==> src/rtl/retire_scheduler.sv <==
// retire_scheduler: in-order commit queue between COMPLETE and arch state.
// Drains retired rows to two RF write ports; sequences stores RF read -> mem write.
// Ports: i_retire_* two lanes (lane 0 older), o_retire_ready, o_w_reg_* RF writes,
//   o_r_reg_addr/i_r_reg_data store-source read, o_w_mem_* memory write,
//   o_count occupancy, o_store_busy store sequencer active.
// Option: RETIRE_BYPASS_EN sends non-store rows straight to the write ports
//   when the queue is empty and no store is in flight.
module retire_scheduler #(
  parameter int DEPTH  = 8,
  parameter int DATA_W = 32,
  parameter int PREG_W = 6
) (
  input  logic                   i_clk,
  input  logic                   i_rst_n,
  input  logic                   i_retire_valid    [0:1],
  input  logic                   i_retire_regwrite [0:1],
  input  logic                   i_retire_memwrite [0:1],
  input  logic [PREG_W-1:0]      i_retire_dst      [0:1],
  input  logic [DATA_W-1:0]      i_retire_data     [0:1],
  output logic                   o_retire_ready,
  output logic                   o_w_reg_en        [0:1],
  output logic [PREG_W-1:0]      o_w_reg_addr      [0:1],
  output logic [DATA_W-1:0]      o_w_reg_data      [0:1],
  output logic [PREG_W-1:0]      o_r_reg_addr,
  input  logic [DATA_W-1:0]      i_r_reg_data,
  output logic                   o_w_mem_en,
  output logic [DATA_W-1:0]      o_w_mem_addr,
  output logic [DATA_W-1:0]      o_w_mem_data,
  output logic [$clog2(DEPTH):0] o_count,
  output logic                   o_store_busy
);

  localparam int AW = $clog2(DEPTH);
  localparam int CW = AW + 1;

  typedef struct packed {
    logic              rw;
    logic              mw;
    logic [PREG_W-1:0] dst;
    logic [DATA_W-1:0] data;
  } row_t;

  typedef enum logic [1:0] {
    S_IDLE,
    S_ADDR,
    S_DATA
  } st_e;

  row_t              ring_q [DEPTH];
  logic [AW-1:0]     head_q, head_d;
  logic [AW-1:0]     tail_q, tail_d;
  logic [CW-1:0]     count_q, count_d;
  st_e               st_q, st_d;

  logic              wen_q   [0:1];
  logic              wen_d   [0:1];
  logic [PREG_W-1:0] waddr_q [0:1];
  logic [PREG_W-1:0] waddr_d [0:1];
  logic [DATA_W-1:0] wdata_q [0:1];
  logic [DATA_W-1:0] wdata_d [0:1];
  logic [PREG_W-1:0] raddr_q, raddr_d;
  logic              men_q, men_d;
  logic [DATA_W-1:0] maddr_q, maddr_d;
  logic [DATA_W-1:0] mdata_q, mdata_d;

  row_t              in_row [0:1];
  row_t              h0, h1;
  logic [AW-1:0]     head1, tail1;
  logic              has0, has1;
  logic              ready;
  logic              byp_ok;
  logic              byp [0:1];
  logic              enq [0:1];
  logic [1:0]        enq_n, deq_n;

  assign in_row[0] = {i_retire_regwrite[0], i_retire_memwrite[0],
                      i_retire_dst[0], i_retire_data[0]};
  assign in_row[1] = {i_retire_regwrite[1], i_retire_memwrite[1],
                      i_retire_dst[1], i_retire_data[1]};

  assign head1 = head_q + 1'b1;
  assign h0    = ring_q[head_q];
  assign h1    = ring_q[head1];
  assign has0  = count_q != '0;
  assign has1  = count_q > CW'(1);
  assign ready = count_q <= CW'(DEPTH - 2);

`ifdef RETIRE_BYPASS_EN
  assign byp_ok = (st_q == S_IDLE) && (count_q == '0);
`else
  assign byp_ok = 1'b0;
`endif

  // A lane-0 store must stay ahead of lane 1, so it blocks lane-1 bypass.
  always_comb begin
    byp[0] = byp_ok && i_retire_valid[0] && !i_retire_memwrite[0];
    byp[1] = byp_ok && i_retire_valid[1] && !i_retire_memwrite[1]
             && !(i_retire_valid[0] && i_retire_memwrite[0]);
    enq[0] = ready && i_retire_valid[0] && !byp[0];
    enq[1] = ready && i_retire_valid[1] && !byp[1];
    enq_n  = {1'b0, enq[0]} + {1'b0, enq[1]};
    tail1  = enq[0] ? tail_q + 1'b1 : tail_q;
  end

  always_comb begin
    st_d    = st_q;
    deq_n   = 2'd0;
    raddr_d = raddr_q;
    men_d   = 1'b0;
    maddr_d = maddr_q;
    mdata_d = mdata_q;
    for (int i = 0; i < 2; i++) begin
      wen_d[i]   = 1'b0;
      waddr_d[i] = waddr_q[i];
      wdata_d[i] = wdata_q[i];
    end

    unique case (st_q)
      S_IDLE: begin
        if (has0) begin
          if (h0.mw) begin
            st_d    = S_ADDR;
            raddr_d = h0.dst;
          end else begin
            deq_n      = 2'd1;
            wen_d[0]   = h0.rw;
            waddr_d[0] = h0.dst;
            wdata_d[0] = h0.data;
            if (has1 && !h1.mw) begin
              deq_n      = 2'd2;
              wen_d[1]   = h1.rw;
              waddr_d[1] = h1.dst;
              wdata_d[1] = h1.data;
            end
          end
        end
      end
      S_ADDR: st_d = S_DATA;
      S_DATA: begin
        men_d   = 1'b1;
        maddr_d = h0.data;
        mdata_d = i_r_reg_data;
        deq_n   = 2'd1;
        if (has1 && h1.mw) begin
          st_d    = S_ADDR;
          raddr_d = h1.dst;
        end else begin
          st_d = S_IDLE;
        end
      end
      default: st_d = S_IDLE;
    endcase

    for (int i = 0; i < 2; i++) begin
      if (byp[i]) begin
        wen_d[i]   = i_retire_regwrite[i];
        waddr_d[i] = i_retire_dst[i];
        wdata_d[i] = i_retire_data[i];
      end
    end

    head_d  = head_q + AW'(deq_n);
    tail_d  = tail_q + AW'(enq_n);
    count_d = count_q + CW'(enq_n) - CW'(deq_n);
  end

  always_ff @(posedge i_clk) begin
    if (enq[0]) ring_q[tail_q] <= in_row[0];
    if (enq[1]) ring_q[tail1]  <= in_row[1];
  end

  always_ff @(posedge i_clk or negedge i_rst_n) begin
    if (!i_rst_n) begin
      head_q  <= '0;
      tail_q  <= '0;
      count_q <= '0;
      st_q    <= S_IDLE;
      raddr_q <= '0;
      men_q   <= 1'b0;
      maddr_q <= '0;
      mdata_q <= '0;
      for (int i = 0; i < 2; i++) begin
        wen_q[i]   <= 1'b0;
        waddr_q[i] <= '0;
        wdata_q[i] <= '0;
      end
    end else begin
      head_q  <= head_d;
      tail_q  <= tail_d;
      count_q <= count_d;
      st_q    <= st_d;
      raddr_q <= raddr_d;
      men_q   <= men_d;
      maddr_q <= maddr_d;
      mdata_q <= mdata_d;
      for (int i = 0; i < 2; i++) begin
        wen_q[i]   <= wen_d[i];
        waddr_q[i] <= waddr_d[i];
        wdata_q[i] <= wdata_d[i];
      end
    end
  end

  assign o_retire_ready = ready;
  assign o_w_reg_en     = wen_q;
  assign o_w_reg_addr   = waddr_q;
  assign o_w_reg_data   = wdata_q;
  assign o_r_reg_addr   = raddr_q;
  assign o_w_mem_en     = men_q;
  assign o_w_mem_addr   = maddr_q;
  assign o_w_mem_data   = mdata_q;
  assign o_count        = count_q;
  assign o_store_busy   = st_q != S_IDLE;

endmodule

==> config.mk <==
export PLATFORM = ihp-sg13g2
export DESIGN_NAME = retire_scheduler
export DESIGN_NICKNAME = d
export VERILOG_FILES = /design/src/rtl/retire_scheduler.sv
export SDC_FILE = /design/constraint.sdc
export NUM_CORES = 1
export LEC_CHECK = 0
export BUFFER_PORTS_ARGS = -buffer_cell sg13g2_buf_2
export CORE_UTILIZATION = 46
export DETAILED_ROUTE_END_ITERATION = 6
export PLACE_DENSITY_LB_ADDON = 0.3
export SYNTH_ARGS = -nofsm -noshare
export SYNTH_HDL_FRONTEND = slang
export SYNTH_SLANG_ARGS = --single-unit
==> constraint.sdc <==
create_clock -name i_clk -period 1.6 [get_ports i_clk]
set_input_delay 0.24 -clock i_clk [delete_from_list [all_inputs] [get_ports i_clk]]
set_output_delay 0.24 -clock i_clk [all_outputs]
set_load 0.02 [all_outputs]
==> out/qor.txt, run 1 <==
Pin slew with the least headroom to its limit: 0.5262 ns
Cells along the critical path: mux2_1, mux2_1, a221oi_1, buf_2, nand2_2, xnor2_1, nand2b_1, mux2_1, xnor2_1
CP required: 1.80 ns
Slew HR: 79.01%
First-pass detailed-route iteration total: 5
Clock transition at path regs: 0.02 ns
Ports: 271
Synthesized instance count: 2557
Well Taps: 0
Max Slew Vio Count: 0
P&R area growth vs syn: 21.44%
RePlAce Congestion: 0.4855
Syn Area/Cell: 17.80 um2
Pins over their fanout limit: 1
Metal4 WL: 7297 um
Wirelength per Cell: 33.92 um
Core Util, Final: 56.80%
Residual DRC: 0
Post-layout min period: 1.637 ns
Via density: 6.557
Max Cap Viol: 0
Post-route cell area: 0.05527 mm2
CTS sink cnt: 481
Share of layout cells above drive strength 1: 16.97%
Max VDD drop: 29.67 mV
Endpoint type of the worst setup path: flop
Die area: 0.1222 mm2
Routed wire length: 111900 um
Register area share after synthesis: 51.79%
Placed Instances: 3206
Initial antenna violation count: 0
Most frequent CP cell: mux2_1
Initial Util: 46.77%
Number of global-route vias before repair: 21290
WS Path Type: flop to flop
Delay-heaviest family, CP: multiplexers
Worst path bufs/invs: 1
Die Y-Extent: 349.5 um
Failing checks: fanout limit, setup timing
Fin nets: 3412
Clock root cell: buf_16
Global-route wire length before repair: 165000 um
Pwr/cell area: 1106 mW/mm2
Flop-to-flop setup slack: -0.04 ns
Inserted Diodes: 0
CTS buffer count: 78
Worst path max stage delay: 0.22 ns
Status: complete, but fails checks
# rows: 82
ANT nets after route: 0
Fin crit share: 102.3%
Synth warn: 1
Setup crit start kind: flop
PnR worst setup slack: -0.03726 ns
Largest net degree at the start of global routing: 17
All-Layer GR Usage: 11.68%
Worst hold path type: input port to flop
PortBufs: 270
Setup TNS: -0.03726 ns
Pleak: 3011 nW
Dpl hpwl: 86420 um
Clk Latency, worst-skew pair: 0.33 ns
Hold WS: 0.1021 ns
Synth unique cells: 31
CTS hold repair buffers: 0
Dpl cell area: 0.05121 mm2
Drt initial violations: 1510
Worst Clk Skew: 0.008078 ns
Vias post-DR: 21630
Crit path max-delay cell type: dfrbpq_2
CP max FO: 7
WL Metal3: 45820 um
Fmax: 0.6108 GHz
Fin. Hold Viols: 0
CTS max path bufs: 3
Endpoints failing setup: 1
Die X: 349.5 um
Core area: 0.09730 mm2
Area of the mapped netlist: 0.04551 mm2
Clock tree from TritonCTS: built
H-tree levels: 4
Register bit count reported by yosys: 481
RSZ-0062 raised after global routing: true
Final std cells w/o fill: 3299
GRT overflow: 0
CP Data Arrival Time: 1.84 ns
Wl on Metal2: 58660 um
-- cell usage after synthesis (all sizes together) --
cell type  count  area (um2)
tiehi          1       7.258
dfrbpq       481       23560
nand2b         9       81.65
nand3          4       36.29
xnor2         14       203.2
buf          304        2379
and2          57       517.1
and3           2       25.40
nand2        415        3019
or3            1       12.70
nor2b          5       45.36
a22oi        290        3146
inv          171       934.4
mux4          82        3124
or2            6       54.43
a21oi        103       934.4
a21o           2       25.40
nor2          58       424.6
a221oi         6       87.09
xor2           2       29.03
nand3b         2       25.40
o21ai        319        2894
mux2         210        3810
nor4           1       10.89
nor3          12       108.9
-- worst paths after layout --
kind | startpoint | to | cells past startpoint
worst max-delay path | head_q[1] | o_count[3] | 9
max in group asynchronous | i_rst_n | o_w_reg_data[59] | 3
worst max register to register | head_q[1] | o_count[3] | 9
min in group asynchronous | i_rst_n | st_q[0] | 1
worst min register to register | o_w_reg_data[28] | o_w_reg_data[28] | 2
worst min-delay path | i_r_reg_data[24] | o_w_mem_data[24] | 2
-- kinds of logic after synthesis --
logic type / after synthesis / share of synthesized area, %
buffers and inverters: 475 / 7.282
xor gates and xnor gates: 16 / 0.5104
AOI/OAI and AO/OA: 720 / 15.58
and+or+nand+nor: 572 / 9.586
other: 1 / 0.01595
muxes: 292 / 15.24
DFF: 481 / 51.79
-- worst reg2reg max path: cells and delay by family (launching register included) --
family / cells / stage delay, ns
flops: 1 / 0.22
mux: 3 / 0.51
simple gates: 2 / 0.22
compound gates: 1 / 0.21
buf+inv: 1 / 0.15
xor+xnor: 2 / 0.22
-- registers in the layout (all words and copies together), names as in the netlist --
| register | flops |
|---|---|
| o_w_reg_addr | 12 |
| ring_q | 320 |
| o_w_reg_en | 2 |
| o_w_mem_en | 1 |
| o_r_reg_addr | 6 |
| o_w_reg_data | 64 |
| head_q | 3 |
| st_q | 2 |
| tail_q | 3 |
| o_count | 4 |
| o_w_mem_addr | 32 |
| o_w_mem_data | 32 |
-- repair_timing --
action | in CTS | in global routing
setup buffers | 0 | 11
endpoints found under the setup margin | 100 | 208
pin swaps | 0 | 6
resized for setup | 8 | 67
-- routing by layer --
layer	part of all wire, %	global-route usage, %
Metal5	0.11	0
Metal4	6.5	0.5439
Metal3	41	17.31
Metal2	52	30.14
-- metrics by stage --
step                      total power, mW  setup WS (ns)
after global placement              48.62       -0.03493
after CTS                           60.63       0.003955
after detailed placement            49.38        -0.1149
final                               61.11       -0.03726
after global routing                63.94        -0.1163
after floorplan                     41.83        0.06325
-- cells in the final DEF (no fill, tap or decap), types with 2 or more instances in the layout --
| cell type | instances |
|---|---|
| a22oi_1 | 290 |
| nand2_2 | 6 |
| nand2_1 | 409 |
| buf_16 | 82 |
| tiehi | 320 |
| nor2b_1 | 5 |
| inv_2 | 2 |
| nand3_1 | 4 |
| nor2_2 | 4 |
| o21ai_1 | 319 |
| a221oi_1 | 6 |
| mux4_1 | 82 |
| and2_1 | 56 |
| xor2_1 | 2 |
| dfrbpq_2 | 3 |
| buf_1 | 187 |
| or2_1 | 6 |
| nor3_1 | 9 |
| and3_1 | 2 |
| inv_1 | 170 |
| dfrbpq_1 | 478 |
| buf_8 | 25 |
| buf_2 | 401 |
| nor2_1 | 54 |
| buf_4 | 31 |
| nand2b_1 | 9 |
| nor3_2 | 3 |
| a21oi_1 | 102 |
| nand3b_1 | 2 |
| xnor2_1 | 14 |
| a21o_1 | 2 |
| mux2_1 | 209 |
-- cell type report --
type | instances | area (um2)
clock buffer | 82 | 3720
multi-input combinational | 1600 | 18680
timing repair buffer | 644 | 6035
clock inverter | 1 | 5.443
inverter | 171 | 934.4
sequential | 481 | 23570
fill | 5083 | 42030
tie | 320 | 2322
-- report_power, final --
part | switching, mW | total [mW] | internal [mW]
sequential | 2.11 | 26.7 | 24.5
clock | 3.73 | 11.2 | 7.44
combinational | 11.8 | 23.3 | 11.5
total | 17.7 | 61.1 | 43.4
Note: power is estimated with default switching activity, not from simulation.
==> run 2: changes to the inputs <==
Settings changed: RECOVER_POWER set to 100, REMOVE_ABC_BUFFERS set to 1.
==> run 2 against run 1 <==
Against the previous run:
- the flow still finishes with violations (fanout limit, setup timing)
- via count is 0.84% lower
- die area stayed put
- critical endpoint unchanged
- non-clock buffer count is 20 higher
- sequential share of layout area hardly changed
- fmax is 1.9% higher
- largest cell class unchanged
- flip-flop and latch count stayed put
- combinational power hardly changed
- clock skew is 0.0060 ns higher
==> out/qor.txt, run 2 (same netlist as run 1, synthesis figures left out) <==
Post-route cell area: 0.05532 mm2 (about the same)
Dpl cell area: 0.05166 mm2 (+0.87%)
Pwr/cell area: 1098 mW/mm2 (-0.66%)
Crit path max-delay cell type: dfrbpq_2
P&R area growth vs syn: 21.56% (about the same)
Worst path bufs/invs: 1 (unchanged)
Commonest non-fill, non-tap cells in the layout: 479 x dfrbpq_1, 411 x nand2_1, 384 x buf_1
CP Data Arrival Time: 1.81 ns (-0.03 ns)
Clock network fraction of total power: 18.5% (+0.2 points)
Cells along the critical path: mux2_1, buf_1, a21o_1, a221oi_1, and2_2, o21ai_1, a221oi_1, mux2_1, xnor2_1
Max VDD drop: 24.50 mV (-17%)
CTS sink cnt: 481 (unchanged)
Max reg flops: 320 (unchanged)
Worst path max stage delay: 0.23 ns (about the same)
Clock root cell: buf_16
Die X: 349.5 um (unchanged)
Setup crit start kind: flop
P_int: 43.09 mW (-0.80%)
Status: complete, but fails checks
Max Slew Vio Count: 0 (unchanged)
Slew HR: 83.66% (+4.6 points)
First-pass detailed-route iteration total: 5 (unchanged)
Residual DRC: 0 (unchanged)
CTS buffer count: 78 (unchanged)
CTS max path bufs: 3 (unchanged)
WS Path Type: flop to flop
Dpl hpwl: 85780 um (-0.74%)
Endpoint type of the worst setup path: flop
Vias post-DR: 21450 (-0.84%)
Pins over their fanout limit: 1 (unchanged)
Routed wire length: 111900 um (about the same)
Fin. Hold Viols: 0 (unchanged)
Worst Clk Skew: 0.01407 ns (+0.005996 ns)
Pin slew with the least headroom to its limit: 0.4098 ns (-0.1164 ns)
Pleak: 2990 nW (-0.70%)
Well Taps: 0 (unchanged)
Wirelength per Cell: 33.73 um (-0.57%)
Clk Latency, worst-skew pair: 0.34 ns (about the same)
Combinational power share: 37.8% (-0.3 points)
Via density: 6.463 (-1.4%)
Most flops, register: ring_q
# rows: 82 (unchanged)
All-Layer GR Usage: 11.70% (+0.021 points)
Most common cell after layout, fill and taps aside: dfrbpq_1
Number of global-route vias before repair: 21440 (+0.74%)
Largest net degree at the start of global routing: 17 (unchanged)
Failing checks: fanout limit, setup timing
Drt initial violations: 1370 (-9.3%)
PnR worst setup slack: -0.006201 ns (+0.03106 ns)
Worst hold path type: input port to flop
Clock transition at path regs: 0.03 ns (about the same)
Initial Util: 46.77% (unchanged)
Die area: 0.1222 mm2 (unchanged)
Share of layout cells above drive strength 1: 11.63% (-5.3 points)
Fin crit share: 100.4% (-1.9 points)
Core Util, Final: 56.85% (about the same)
Ports: 271 (unchanged)
CP required: 1.80 ns (about the same)
Sequential share of power: 43.7% (about the same)
Fillers: 5143 (+1.2%)
Post-layout min period: 1.606 ns (-0.03106 ns)
Delay-heaviest family, CP: compound AO/OA/AOI/OAI gates
Net Sw Power: 17.66 mW (about the same)
RePlAce Congestion: 0.5129 (+5.6%)
CTS hold repair buffers: 0 (unchanged)
Fin nets: 3432 (+0.59%)
Fmax: 0.6226 GHz (+1.9%)
ANT nets after route: 0 (unchanged)
Global-route wire length before repair: 165500 um (+0.32%)
H-tree levels: 4 (unchanged)
Inserted Diodes: 0 (unchanged)
Sw Share: 29.07% (+0.17 points)
Core area: 0.09730 mm2 (unchanged)
Clock tree from TritonCTS: built
Pre-CTS setup slack: -0.1485 ns (-0.03359 ns)
Hold WS: 0.09874 ns (-0.003347 ns)
Endpoints failing setup: 1 (unchanged)
RSZ-0062 raised after global routing: true
Max Cap Viol: 0 (unchanged)
GRT overflow: 0 (unchanged)
Initial antenna violation count: 0 (unchanged)
CP max FO: 7 (unchanged)
PortBufs: 270 (unchanged)
Die Y-Extent: 349.5 um (unchanged)
## run 2: cell types whose count changed in the layout (fill, tap and decap cells not counted), sizes merged
cell and delta:
buf +20
## run 2: path summary, 6_finish.rpt
path / from / end / slack (ns) / cells past startpoint
min reg2reg: o_r_reg_addr[3] / o_r_reg_addr[3] / 0.28 / 2
min: i_r_reg_data[10] / o_w_mem_data[10] / 0.1 / 2
min in group asynchronous: i_rst_n / o_w_reg_data[22] / 0.40 / 1
max in group asynchronous: i_rst_n / o_w_reg_addr[5] / 0.40 / 4
max: head_q[1] / o_count[3] / -0.006 / 9
max reg2reg: head_q[1] / o_count[3] / -0.006 / 9
## run 2: worst reg2reg max path, stage by stage (launching register included)
cell and delay, ns:
dfrbpq_2 0.23, mux2_1 0.20, buf_1 0.09, a21o_1 0.12, a221oi_1 0.12, and2_2 0.18
o21ai_1 0.11, a221oi_1 0.20, mux2_1 0.14, xnor2_1 0.09
## run 2: timing repair
action | in CTS | in global routing
gates resized for setup | 13 | 45
pin swaps | 0 | 5
setup buffers | 2 | 16
setup endpoints to repair | 201 | 332
## run 2: power groups by stage
stage          sequential, mW  clock [mW]  combinational (mW)
2_1_floorplan            27.4           0                12.7
3_3_place_gp             26.5           0                22.4
3_5_place_dp             26.7           0                23.0
4_1_cts                  26.6        11.3                23.2
5_1_grt                  27.0        11.7                24.9
6_report                 26.5        11.2                23.0
## run 2: cell type report
cell class                      instances  area, um2  area share (%)
Clock inverter                          1      5.443        0.009839
Tie cell                              320       2322           4.198
Inverter                              171      934.4           1.689
Timing Repair Buffer                  664       6060           10.95
Multi-Input combinational cell       1600      18710           33.82
Clock buffer                           82       3720           6.724
Sequential cell                       481      23570           42.60
## run 2: metrics by stage
step                total power, mW  setup TNS [ns]  cells
finish                        60.76       -0.006201   3319
global route                  63.58          -1.410   3319
CTS                           61.04               0   3303
detailed placement            49.67          -11.23   3218
global placement              48.85          -3.044   3218
floorplan                     40.04         -957.31   2572
## run 2: metal layers
metal / up-vias / global-route usage, % / wire length, um
Metal1: 10550 / - / -
Metal2: 10120 / 28.44 / 56890
Metal4: 9 / 0.4854 / 5454
Metal3: 773 / 18.80 / 49570
Metal5: - / 0 / 17
==> run 3: changes to the inputs <==
Settings changed: CORE_UTILIZATION 46 to 25.
==> run 3 against run 2 <==
Against the previous run:
- critical path depth rose by 1
- sequential share of layout area fell by 0.61 points
- cell area rose by 1.5%
- combinational power up 4%
- worst setup slack better by 0.020 ns
- sequential power barely moved
- the run ends with fanout limit unresolved
- clock skew grew 0.0037 ns
- clock-buffer cell count is the same
==> out/qor.txt, run 3 (same netlist as run 1, synthesis figures left out) <==
Clock network fraction of total power: 18.5% (about the same)
Failing checks: fanout limit
Clock tree from TritonCTS: built
Well Taps: 0 (unchanged)
Initial antenna violation count: 1 (+1)
CTS max path bufs: 3 (unchanged)
Residual DRC: 0 (unchanged)
Setup crit start kind: flop
Dpl cell area: 0.05232 mm2 (+1.3%)
Max reg flops: 320 (unchanged)
Share of layout cells above drive strength 1: 12.57% (+0.94 points)
Wl on Metal2: 62590 um (+10%)
ANT nets after route: 0 (unchanged)
Die X: 461.7 um (+32%)
Endpoint type of the worst setup path: flop
Wirelength per Cell: 37.62 um (+12%)
Global-route wire length before repair: 178200 um (+7.7%)
Clk Latency, worst-skew pair: 0.34 ns (about the same)
Worst hold path type: input port to flop
Commonest non-fill, non-tap cells in the layout: 479 x dfrbpq_1, 409 x nand2_1, 378 x buf_1
Ports: 271 (unchanged)
Most flops, register: ring_q
Hold WS: 0.08971 ns (-0.009028 ns)
Pin slew with the least headroom to its limit: 0.5006 ns (+0.09078 ns)
P_int: 43.73 mW (+1.5%)
WS Path Type: flop to flop
# rows: 112 (+37%)
Fin crit share: 99.16% (-1.2 points)
Max VDD drop: 30.09 mV (+23%)
RSZ-0062 raised after global routing: true
Routed wire length: 126000 um (+13%)
Worst Clk Skew: 0.01776 ns (+0.003685 ns)
Post-route cell area: 0.05613 mm2 (+1.5%)
CTS sink cnt: 481 (unchanged)
Inserted Diodes: 0 (unchanged)
Post-layout min period: 1.587 ns (-0.01960 ns)
Placed Instances: 3250 (+0.99%)
Fin nets: 3462 (+0.87%)
Sw Share: 29.32% (+0.25 points)
Initial Util: 25.22% (-22 points)
WL Metal3: 60340 um (+22%)
Combinational power share: 38.7% (+0.9 points)
First-pass detailed-route iteration total: 5 (unchanged)
Fmax: 0.6303 GHz (+1.2%)
Max Cap Viol: 0 (unchanged)
Largest net degree at the start of global routing: 17 (unchanged)
Clock root cell: buf_16
Clock transition at path regs: 0.03 ns (about the same)
CP max FO: 8 (+1)
Setup TNS: 0 ns (+0.006201 ns)
PortBufs: 270 (unchanged)
Final std cells w/o fill: 3349 (+0.90%)
Sequential share of power: 42.8% (-0.9 points)
Die Y-Extent: 461.7 um (+32%)
Number of global-route vias before repair: 21410 (-0.18%)
Core area: 0.1805 mm2 (+85%)
CTS buffer count: 78 (unchanged)
Pins over their fanout limit: 1 (unchanged)
Flop-to-flop setup slack: 0.01 ns (+0.02 ns)
RePlAce Congestion: 0.4870 (-5.0%)
Drt initial violations: 1061 (-23%)
Slew HR: 80.04% (-3.6 points)
Pleak: 8107 nW (+170%)
Pwr/cell area: 1102 mW/mm2 (+0.37%)
Vias post-DR: 20770 (-3.2%)
Max Slew Vio Count: 0 (unchanged)
Endpoints failing setup: 0 (-1)
H-tree levels: 4 (unchanged)
All-Layer GR Usage: 7.487% (-4.2 points)
Most common cell after layout, fill and taps aside: dfrbpq_1
Status: complete, but fails checks
CP Data Arrival Time: 1.80 ns (about the same)
Die area: 0.2131 mm2 (+74%)
Dpl hpwl: 95170 um (+11%)
Net Sw Power: 18.14 mW (+2.7%)
Fin. Hold Viols: 0 (unchanged)
P&R area growth vs syn: 23.33%
CP required: 1.82 ns (+0.02 ns)
DR top layer: Metal5
Metal4 WL: 3047 um (-44%)
GRT overflow: 0 (unchanged)
Via density: 6.202 (-4.0%)
## run 3: cell types whose count changed in the layout (fill, tap and decap cells not counted)
| cell | previous run | this run |
|---|---|---|
| nor2_1 | 52 | 53 |
| nand2_1 | 411 | 409 |
| or2_1 | 5 | 6 |
| buf_1 | 384 | 378 |
| dlygate4sd3_1 | 0 | 1 |
| buf_4 | 44 | 35 |
| buf_2 | 202 | 210 |
| buf_16 | 82 | 84 |
| buf_8 | 34 | 68 |
| nor2_2 | 6 | 5 |
| or2_2 | 1 | 0 |
| nand2_2 | 4 | 6 |
## run 3: layer usage
layer | up-vias | track usage, %
Metal5 | - | 0
Metal4 | 2 | 0.1162
Metal3 | 401 | 13.14
Metal2 | 9733 | 16.99
Metal1 | 10630 | -
## run 3: final cells by class
| class | count | area (um2) |
|---|---|---|
| clock buffers | 82 | 3720 |
| clock inverters | 1 | 5.443 |
| fillers | 11850 | 124300 |
| inverters | 171 | 934.4 |
| multi-input cells | 1600 | 18710 |
| flip-flops and latches | 481 | 23570 |
| tie cells | 320 | 2322 |
| repair buffers | 694 | 6868 |
## run 3: per-stage QoR
stage / worst slack (ns) / util, % / total power, mW
finish: 0.01340 / 31.11 / 61.88
global route: -0.04229 / 31.11 / 65.26
CTS: -0.06258 / 31.11 / 62.37
detailed placement: -0.1552 / 28.99 / 50.72
global placement: -0.1280 / 28.99 / 50.46
floorplan: -5.349 / - / 40.04
## run 3: repair_timing
action,in CTS,in global routing
endpoints found under the hold margin,0,1
gates resized for setup,23,42
setup endpoints to repair,147,302
hold buffers,0,1
pin swaps,0,9
setup buffers,0,15
## run 3: power by group through the flow
stage / registers (mW) / clock network (mW) / logic, mW
floorplan: 27.4 / 0 / 12.7
global placement: 26.6 / 0 / 23.8
detailed placement: 26.7 / 0 / 24.1
CTS: 26.6 / 11.6 / 24.2
global route: 27.0 / 12.1 / 26.2
finish: 26.5 / 11.4 / 24.0
## run 3: worst max-delay path, cell delays in order (launching register included)
cell	delay [ns]
dfrbpq_2	0.22
buf_1	0.10
mux2_1	0.15
mux4_1	0.22
nor2_2	0.07
buf_1	0.09
nand2b_1	0.07
nand3_1	0.11
a221oi_1	0.20
mux2_1	0.14
xnor2_1	0.09
## run 3: final timing paths
kind	start	end	depth (start not counted)
max in group asynchronous	i_rst_n	o_w_mem_addr[25]	4
min in group asynchronous	i_rst_n	tail_q[2]	2
min	i_r_reg_data[12]	o_w_mem_data[12]	2
max	head_q[1]	o_count[3]	10
max reg2reg	head_q[1]	o_count[3]	10
min reg2reg	o_w_reg_data[28]	o_w_reg_data[28]	2
